$ cat src/rtl/seg7_scan_driver_if.sv
// Display-side bundle between the stopwatch digit source and the seven-segment scan driver.
interface seg7_scan_driver_if;
    logic       scan_tick;
    logic       blink_tick;
    logic       adj_en;
    logic       adj_sel;
    logic [3:0] mt;
    logic [3:0] mo;
    logic [3:0] st;
    logic [3:0] so;
    logic [6:0] seg;
    logic [3:0] an;
    logic       dp;
    logic       frame_done;

    modport master (
        output scan_tick, blink_tick, adj_en, adj_sel, mt, mo, st, so,
        input  seg, an, dp, frame_done
    );

    modport slave (
        input  scan_tick, blink_tick, adj_en, adj_sel, mt, mo, st, so,
        output seg, an, dp, frame_done
    );
endinterface

$ cat src/rtl/seg7_scan_driver.sv
// Multiplexed common-anode 4-digit seven-segment driver with dead-time, frame snapshot and field blink.
// Optional: define SEG7_LEADING_ZERO_BLANK_EN to darken idx3 when the captured minutes-tens digit is 0.
module seg7_scan_driver #(
    parameter int unsigned BLANK_CYCLES = 4,
    parameter int unsigned DP_DIGIT     = 2
) (
    input logic               clk,
    input logic               rst_n,
    seg7_scan_driver_if.slave bus
);

    localparam int unsigned    CNT_W    = (BLANK_CYCLES > 1) ? $clog2(BLANK_CYCLES) : 1;
    localparam logic [CNT_W-1:0] CNT_LAST = CNT_W'(BLANK_CYCLES - 1);
    localparam logic [1:0]     DP_IDX   = 2'(DP_DIGIT);
    localparam logic [6:0]     SEG_OFF  = 7'b1111111;
    localparam logic [3:0]     AN_OFF   = 4'b1111;

    typedef enum logic {
        ST_BLANK,
        ST_SHOW
    } state_e;

    state_e           state_q, state_d;
    logic [CNT_W-1:0] cnt_q, cnt_d;
    logic [1:0]       idx_q, idx_d;
    logic             phase_q, phase_d;
    logic [15:0]      snap_q, snap_d;
    logic             first_q, first_d;
    logic [3:0]       an_q, an_d;
    logic [6:0]       seg_q, seg_d;
    logic             dp_q, dp_d;
    logic             fd_q, fd_d;
    logic [3:0]       digit;
    logic             field_blank;

    // Active-low gfedcba pattern; non-BCD codes show a dash.
    function automatic logic [6:0] decode(input logic [3:0] v);
        case (v)
            4'd0:    decode = 7'b1000000;
            4'd1:    decode = 7'b1111001;
            4'd2:    decode = 7'b0100100;
            4'd3:    decode = 7'b0110000;
            4'd4:    decode = 7'b0011001;
            4'd5:    decode = 7'b0010010;
            4'd6:    decode = 7'b0000010;
            4'd7:    decode = 7'b1111000;
            4'd8:    decode = 7'b0000000;
            4'd9:    decode = 7'b0010000;
            default: decode = 7'b0111111;
        endcase
    endfunction

    always_ff @(posedge clk) begin
        if (!rst_n) begin
            state_q <= ST_BLANK;
            cnt_q   <= '0;
            idx_q   <= 2'd3;
            phase_q <= 1'b0;
            snap_q  <= '0;
            first_q <= 1'b1;
            an_q    <= AN_OFF;
            seg_q   <= SEG_OFF;
            dp_q    <= 1'b1;
            fd_q    <= 1'b0;
        end else begin
            state_q <= state_d;
            cnt_q   <= cnt_d;
            idx_q   <= idx_d;
            phase_q <= phase_d;
            snap_q  <= snap_d;
            first_q <= first_d;
            an_q    <= an_d;
            seg_q   <= seg_d;
            dp_q    <= dp_d;
            fd_q    <= fd_d;
        end
    end

    // Outputs are registered from the post-edge state, so SHOW values appear on the edge entering SHOW.
    always_comb begin
        state_d     = state_q;
        cnt_d       = cnt_q;
        idx_d       = idx_q;
        snap_d      = snap_q;
        first_d     = first_q;
        fd_d        = 1'b0;
        phase_d     = bus.adj_en ? (phase_q ^ bus.blink_tick) : 1'b0;
        an_d        = AN_OFF;
        seg_d       = SEG_OFF;
        dp_d        = 1'b1;
        digit       = 4'd0;
        field_blank = 1'b0;

        case (state_q)
            ST_BLANK: begin
                if (cnt_q == CNT_LAST) begin
                    state_d = ST_SHOW;
                    cnt_d   = '0;
                    idx_d   = idx_q + 2'd1;
                    if (idx_d == 2'd0) begin
                        snap_d  = {bus.mt, bus.mo, bus.st, bus.so};
                        fd_d    = ~first_q;
                        first_d = 1'b0;
                    end
                end else begin
                    cnt_d = cnt_q + CNT_W'(1);
                end
            end
            ST_SHOW: begin
                if (bus.scan_tick) begin
                    state_d = ST_BLANK;
                    cnt_d   = '0;
                end
            end
            default: state_d = ST_BLANK;
        endcase

        // idx0 tracks the live seconds-ones; higher digits come from the frame snapshot.
        case (idx_d)
            2'd0:    digit = bus.so;
            2'd1:    digit = snap_d[7:4];
            2'd2:    digit = snap_d[11:8];
            default: digit = snap_d[15:12];
        endcase

        field_blank = phase_d & (bus.adj_sel ? ~idx_d[1] : idx_d[1]);

        if (state_d == ST_SHOW) begin
            an_d  = ~(4'b0001 << idx_d);
            seg_d = field_blank ? SEG_OFF : decode(digit);
            dp_d  = (idx_d != DP_IDX);
`ifdef SEG7_LEADING_ZERO_BLANK_EN
            if ((idx_d == 2'd3) && (snap_d[15:12] == 4'd0)) begin
                an_d  = AN_OFF;
                seg_d = SEG_OFF;
            end
`else
`endif
        end
    end

    assign bus.an         = an_q;
    assign bus.seg        = seg_q;
    assign bus.dp         = dp_q;
    assign bus.frame_done = fd_q;

endmodule

$ cat src/flat_wrapper.sv
// flat-port wrapper written by rule: the top's interface ports become plain ports
module seg7_scan_driver_flat 
#(
    parameter int unsigned BLANK_CYCLES = 4,
    parameter int unsigned DP_DIGIT     = 2
)
  (clk, rst_n, bus_scan_tick, bus_blink_tick, bus_adj_en, bus_adj_sel, bus_mt, bus_mo, bus_st, bus_so, bus_seg, bus_an, bus_dp, bus_frame_done);
  seg7_scan_driver_if bus_i ();
  input logic clk;
  input logic rst_n;
  input wire logic [$bits(bus_i.scan_tick)-1:0] bus_scan_tick;
  input wire logic [$bits(bus_i.blink_tick)-1:0] bus_blink_tick;
  input wire logic [$bits(bus_i.adj_en)-1:0] bus_adj_en;
  input wire logic [$bits(bus_i.adj_sel)-1:0] bus_adj_sel;
  input wire logic [$bits(bus_i.mt)-1:0] bus_mt;
  input wire logic [$bits(bus_i.mo)-1:0] bus_mo;
  input wire logic [$bits(bus_i.st)-1:0] bus_st;
  input wire logic [$bits(bus_i.so)-1:0] bus_so;
  output wire logic [$bits(bus_i.seg)-1:0] bus_seg;
  output wire logic [$bits(bus_i.an)-1:0] bus_an;
  output wire logic [$bits(bus_i.dp)-1:0] bus_dp;
  output wire logic [$bits(bus_i.frame_done)-1:0] bus_frame_done;
  assign bus_i.scan_tick = bus_scan_tick;
  assign bus_i.blink_tick = bus_blink_tick;
  assign bus_i.adj_en = bus_adj_en;
  assign bus_i.adj_sel = bus_adj_sel;
  assign bus_i.mt = bus_mt;
  assign bus_i.mo = bus_mo;
  assign bus_i.st = bus_st;
  assign bus_i.so = bus_so;
  assign bus_seg = bus_i.seg;
  assign bus_an = bus_i.an;
  assign bus_dp = bus_i.dp;
  assign bus_frame_done = bus_i.frame_done;
  seg7_scan_driver #(.BLANK_CYCLES(BLANK_CYCLES), .DP_DIGIT(DP_DIGIT)) u_core (.clk(clk), .rst_n(rst_n), .bus(bus_i));
endmodule
$ cat config.mk
export PLATFORM = asap7
export DESIGN_NAME = seg7_scan_driver_flat
export DESIGN_NICKNAME = d
export VERILOG_FILES = /design/src/rtl/seg7_scan_driver_if.sv /design/src/rtl/seg7_scan_driver.sv /design/src/flat_wrapper.sv
export SDC_FILE = /design/constraint.sdc
export NUM_CORES = 1
export LEC_CHECK = 0
export CORE_ASPECT_RATIO = 1.5
export CORE_MARGIN = 2
export CORE_UTILIZATION = 40
export CORNER = BC
export DETAILED_ROUTE_END_ITERATION = 12
export DONT_BUFFER_PORTS = 1
export GPL_TIMING_DRIVEN = 0
export SYNTH_ARGS = -nofsm -noshare
export SYNTH_HDL_FRONTEND = slang
export SYNTH_SLANG_ARGS = --single-unit
$ cat constraint.sdc
# times in ps, capacitances in fF
create_clock -name clk -period 230 [get_ports clk]
set_input_delay 11.5 -clock clk [delete_from_list [all_inputs] [get_ports clk]]
set_output_delay 11.5 -clock clk [all_outputs]
set_load 1 [all_outputs]
# After elaboration in Yosys (flattened, before gate mapping)

Memory sizes are Yosys's and may differ from the RTL's. A register that Yosys moved wholly into a read port is not among the register bits.
Index checks and enable logic that the tools add are counted.
W data, S select, Z words.

Add/subtract/negate cells: 2
Multipliers: 0
Div/mod/pow operators: 0
Magnitude comparators: 0
Equal/unequal tests: 5
Shifts and indexed selects: 1
Mux-type cells: 14
Bitwise gates (word level): 10
Reductions and logical operators: 6

Operators by type and width:

| cell                  | count |
|---|---|
| $mux W16              | 3 |
| $pmux W4 S3           | 1 |
| $mux W2               | 4 |
| $not A1 Y1            | 7 |
| $add A2 B1 Y2 const B | 2 |
| $eq A2 B2 Y1 const B  | 2 |
| $logic_not A2 Y1      | 2 |
| $mux W1               | 4 |
| $ne A2 B2 Y1 const B  | 2 |
| $not A4 Y4            | 1 |
| $pmux W2 S2           | 1 |
| $reduce_or A4 Y1      | 1 |
| $shl A1 B2 Y4 const A | 1 |
| $reduce_and A3 Y1     | 1 |
| $reduce_or A3 Y1      | 1 |
| $eq A2 B1 Y1 const B  | 1 |
| $pmux W1 S2           | 1 |
| $reduce_and A2 Y1     | 1 |
| $and A1 B1 Y1         | 1 |
| $xor A1 B1 Y1         | 1 |

Register bits after elaboration: 29
Latch bits: 0
RAM bits: 0
ROM bits: 112
Input bits: 22
Output and inout port bits: 13
Logic and storage cells: 49
Memories kept: 1

Memory list:

| memory           | depth | bits a word | rd ports | clocked after Yosys merged registers in | write ports | RTL line               | source |
|---|---|---|---|---|---|---|---|
| (name not given) | 16    | 7           | 1        | 1                                       | 0           | seg7_scan_driver.sv:38 | `case (v)` |

# Logic depth before layout (Yosys ltp)

Depth in word-level cells: 7
Depth in mapped cells: 10
Gate-level depth less buffers: 7

# Least setup slack after synthesis

Ideal clock, no wire load.

Kind: register -> register
From: register u_core.idx_q[0]
To: register u_core.seg_q[3], in the netlist u_core.bus.seg[3]
Setup time: 15.1 ps
Arrival time: 210.0 ps
Data required time: 214.9 ps
Slack: 4.9 ps
Cell stages (with the launch flop): 9
Path buffers: 1
Clock period less this slack: 225.1 ps
Cell sequence: DFFHQNx1 > INVx1 > AND4x1 > AO22x2 > OA211x2 > OR3x1 > BUFx6f > OAI21x1 > AO211x2

Cells in the longest elaborated chain, start to end: 7
Elaborated cells on any way between the ends: 15
Those cells by class: 1 x add/sub; 2 x eq/ne; 7 x mux; 2 x bitwise; 3 x reduce/logical

Ends and longest elaborated chain:

| item                       | RTL line                | source |
|---|---|---|
| from (decl)                | seg7_scan_driver.sv:25  | `logic [1:0] idx_q, idx_d;` |
| from (signal assigned)     | seg7_scan_driver.sv:68  | `idx_q <= idx_d;` |
| $add A2 B1 Y2              | seg7_scan_driver.sv:99  | `idx_d = idx_q + 2'd1;` |
| $mux W2                    | seg7_scan_driver.sv:96  | `if (cnt_q == CNT_LAST) begin` |
| $mux W2                    | seg7_scan_driver.sv:94  | `case (state_q)` |
| $not A1 Y1                 | seg7_scan_driver.sv:126 | `field_blank = phase_d & (bus.adj_sel ? ~idx_d[1] : idx_d[1]);` |
| $mux W1                    | seg7_scan_driver.sv:126 |  |
| $and A1 B1 Y1              | seg7_scan_driver.sv:126 |  |
| $reduce_or A3 Y1 (no line) | --                      |  |
| to (decl)                  | seg7_scan_driver.sv:30  | `logic [6:0] seg_q, seg_d;` |

Parallel ways exist; a longest one is shown, timed or not.
A chain may end at the register's enable or synchronous reset.

# Worst setup path after layout

From: register u_core.state_q
To: register u_core.seg_q[3], in the netlist u_core.bus.seg[3]

Cells in the longest elaborated chain, start to end: 5
Elaborated cells on any way between the ends: 13
Those cells by class: 2 x eq/ne; 5 x mux; 4 x bitwise; 2 x reduce/logical

Ends and longest elaborated chain:

| item                       | RTL line                | source |
|---|---|---|
| from (decl)                | seg7_scan_driver.sv:23  | `state_e state_q, state_d;` |
| from (signal assigned)     | seg7_scan_driver.sv:66  | `state_q <= state_d;` |
| $mux W2                    | seg7_scan_driver.sv:94  |  |
| $not A1 Y1                 | seg7_scan_driver.sv:126 |  |
| $mux W1                    | seg7_scan_driver.sv:126 |  |
| $and A1 B1 Y1              | seg7_scan_driver.sv:126 |  |
| $reduce_or A3 Y1 (no line) | --                      |  |

Parallel ways exist; a longest one is shown, timed or not.

==> reports/results.ini <==
[sta]
fin_setup_tns_ps=0
final_hold_viol_count=0
worst_max_slew_margin_expressed_relative_to_the_limit_pct=88.0
slew_viol_final=0
min_period_over_period_pct=97.6
tightest_slew_ps=38.4
fin_worst_skew_ps=3.24
grt_setup_unrepaired=true
achievable-frequency_mhz=4460
setup_viol=0
timing.final.crit_period_ps=224

[synthesis]
synth_xor_area_share_pct=5.10
synth_area_per_cell_um2=0.130
syn-num-nets=194
synth_cell_types=30
ys_ff_latch=31
synthesized_area_fraction_occupied_by_and_or_nand_nor_cells_pct=21.4
synth_seq_area_share_pct=40.5
post_synth_inst_count=172
synth.yosys.warnings=1
mappedNetlistArea_um2=22.3
synth_adder_area_share_pct=0
post_synthesis_compound_gate_area_fraction_pct=23.0
synth_comb_area_leader=compound AO/OA/AOI/OAI gates

[floorplan]
die_width_um=10.1
design.core.area_um2=53.4
floorplan.io_pins=35
die-area_um2=133
dieHeight_um=13.1
placementRows=33
floorplan.initialDensity_pct=41.8

[final_layout]
fill_cells=305
postLayoutCoreUtil_pct=52.0
nets=237
syn2layout_area_growth_pct=24.4
drive_above_1_share_pct=50.9
most_common_cell_after_layout_fill_and_taps_aside=BUFx2
post-route-cell-area_um2=27.8
number_of_inserted_diodes=0
layout.cells.most_common_list=BUFx2, DFFHQNx1, INVx1

[worst_setup_path]
r2r-start=u_core.state_q
timing.reg2reg.worst_path_depth=9
r2r_end=u_core.bus.seg[3]
critical_path_peak_fanout=10
end_kind=flop
required_ps=260
critPathArrivalTime_ps=255
reg2reg_slack_ps=6
worst_setup_path_start_kind=flop
timing.setup.critical_path_class=flop to flop

[detailed_routing]
antenna_violating_nets_post_route=0
drc_violations_left=0
viasPerCell=5.44
detail_route.wl_per_cell_um=1.56
via_count=1533
post_route_wl_um=439
drt_first_pass_iters=4
dr.first_iter.drc_count=49

[status]
outcome=complete, no violations

[cts]
cts_buffer_depth=2
htree_levels=2
tritoncts=done
cts_num_sinks=31
clk_pin_slew_worst_paths_ps=21
clock_tree.root_cell=BUFx2
cts_buffers=5
insertion_delay_ps=37

[global_route]
globalRouteOverflowTotal=0
first_pass_grt_wire_length_um=710
pin_count_of_the_biggest_net_entering_global_routing=11
via_count_of_the_first_global_routing_pass=1580
global_router_s_overall_resource_usage_pct=4.17

[pwr]
irDropWorstVdd_mv=2.69
power_leakage_nw=18.5
power_density_nw_per_um2=19000

[worst_hold_path]
hold_start=rst_n
hold_path_depth=3
hold_path_class=primary input to flop
hold-path-endpoint=u_core.cnt_q[1]

[place]
place_congestion=0.516
dp.final_hpwl_um=339
dpl-instance-area_um2=24.2
port_buffer_count=0

[run]
maxCapViolCount=0

[worst max-delay path, stage by stage, from the launching register on]
cell and delay (ps):
DFFHQNx1 41, BUFx6f 17, INVx3 6, OR3x1 25
AO22x2 24, OA211x2 26, OR3x1 25, BUFx6f 19
OAI21x1 11, AO211x2 21
[cell type report]
class | count | area [µm²] | area share [%]
sequential | 31 | 9.07 | 32.7
inverter | 27 | 1.22 | 4.41
buffer | 10 | 1.02 | 3.68
clock buffer | 8 | 0.744 | 2.68
multi-input combinational | 104 | 11.1 | 39.9
timing repair buffer | 36 | 2.71 | 9.77
tap | 66 | 1.92 | 6.93
[state kept, by name, summed over array words and instances, names as in the netlist, 2 cells and up]
name	cells
u_core.snap_q	12
u_core.bus.seg	7
u_core.bus.an	3
u_core.cnt_q	2
u_core.idx_q	2
[synthesized netlist by cell type, drive strengths merged]
| library cell | n | area [µm²] |
|---|---|---|
| XOR2 | 2 | 0.335 |
| AO21 | 11 | 0.977 |
| OR2 | 8 | 0.700 |
| NOR2 | 3 | 0.262 |
| AOI22 | 1 | 0.146 |
| BUF | 10 | 1.02 |
| AO22 | 2 | 0.277 |
| OR3 | 7 | 0.612 |
| DFFHQN | 31 | 9.04 |
| INV | 27 | 1.21 |
| AND5 | 1 | 0.117 |
| OR5 | 1 | 0.117 |
| OA211 | 13 | 1.52 |
| OA222 | 3 | 0.525 |
| AND3 | 5 | 0.437 |
| AOI21 | 2 | 0.233 |
| OA21 | 6 | 0.612 |
| XNOR2 | 5 | 0.802 |
| NAND2 | 17 | 1.55 |
| AO211 | 1 | 0.233 |
| OAI21 | 4 | 0.467 |
| AND4 | 1 | 0.102 |
| AO221 | 1 | 0.146 |
| AND2 | 10 | 0.875 |
[power breakdown]
part | internal, mW | switching, mW
registers | 0.223 | 0.00941
clock network | 0.0694 | 0.0708
logic | 0.0861 | 0.0695
[timing repair]
action,4_1_cts,5_1_grt
pin swaps,0,1
gates resized for setup,2,3
setup endpoints to repair,3,6
endpoints found under the hold margin,21,0
hold buffers,30,0
setup buffers,2,4
[worst max-delay path by stage]
stage | start | to | slack, ps | cells after the start
after CTS | u_core.cnt_q[0] | u_core.bus.seg[3] | 0.4 | 8
final | u_core.state_q | u_core.bus.seg[3] | 6 | 9
after floorplan | u_core.idx_q[0] | u_core.bus.seg[3] | 5 | 8
after global placement | u_core.idx_q[0] | u_core.bus.seg[3] | -7 | 8
after detailed placement | u_core.idx_q[0] | u_core.bus.seg[3] | -9 | 8
after global routing | u_core.state_q | u_core.bus.seg[3] | -1 | 9
[through the flow]
step / instances / hold slack (ps) / setup WS, ps / power (mW)
final: 282 / 1.61 / 5.62 / 0.528
after global routing: 282 / 0.434 / -1.07 / 0.542
after CTS: 278 / 0.652 / 0.356 / 0.525
after detailed placement: 238 / 12.2 / -8.65 / 0.377
after global placement: 238 / 11.8 / -7.02 / 0.375
after floorplan: 172 / 11.5 / 4.90 / 0.366
[metal layers]
| metal | track usage [%] | vias to the layer above | wire length (µm) |
|---|---|---|---|
| M1 | - | 654 | - |
| M2 | 6.53 | 791 | 139 |
| M3 | 9.52 | 62 | 238 |
| M4 | 1.89 | 26 | 31 |
| M5 | 2.18 | 0 | 29 |
| M6 | 0 | 0 | 0 |
| M7 | 0 | - | 0 |
[kinds of logic (layout without fill, tap and decap cells)]
| family | after synthesis | after routing |
|---|---|---|
| compound gates | 44 | 44 |
| buf+inv | 37 | 81 |
| simple gates | 53 | 53 |
| xor+xnor | 7 | 7 |
| flops | 31 | 31 |
(Power assumes the default switching activity.)
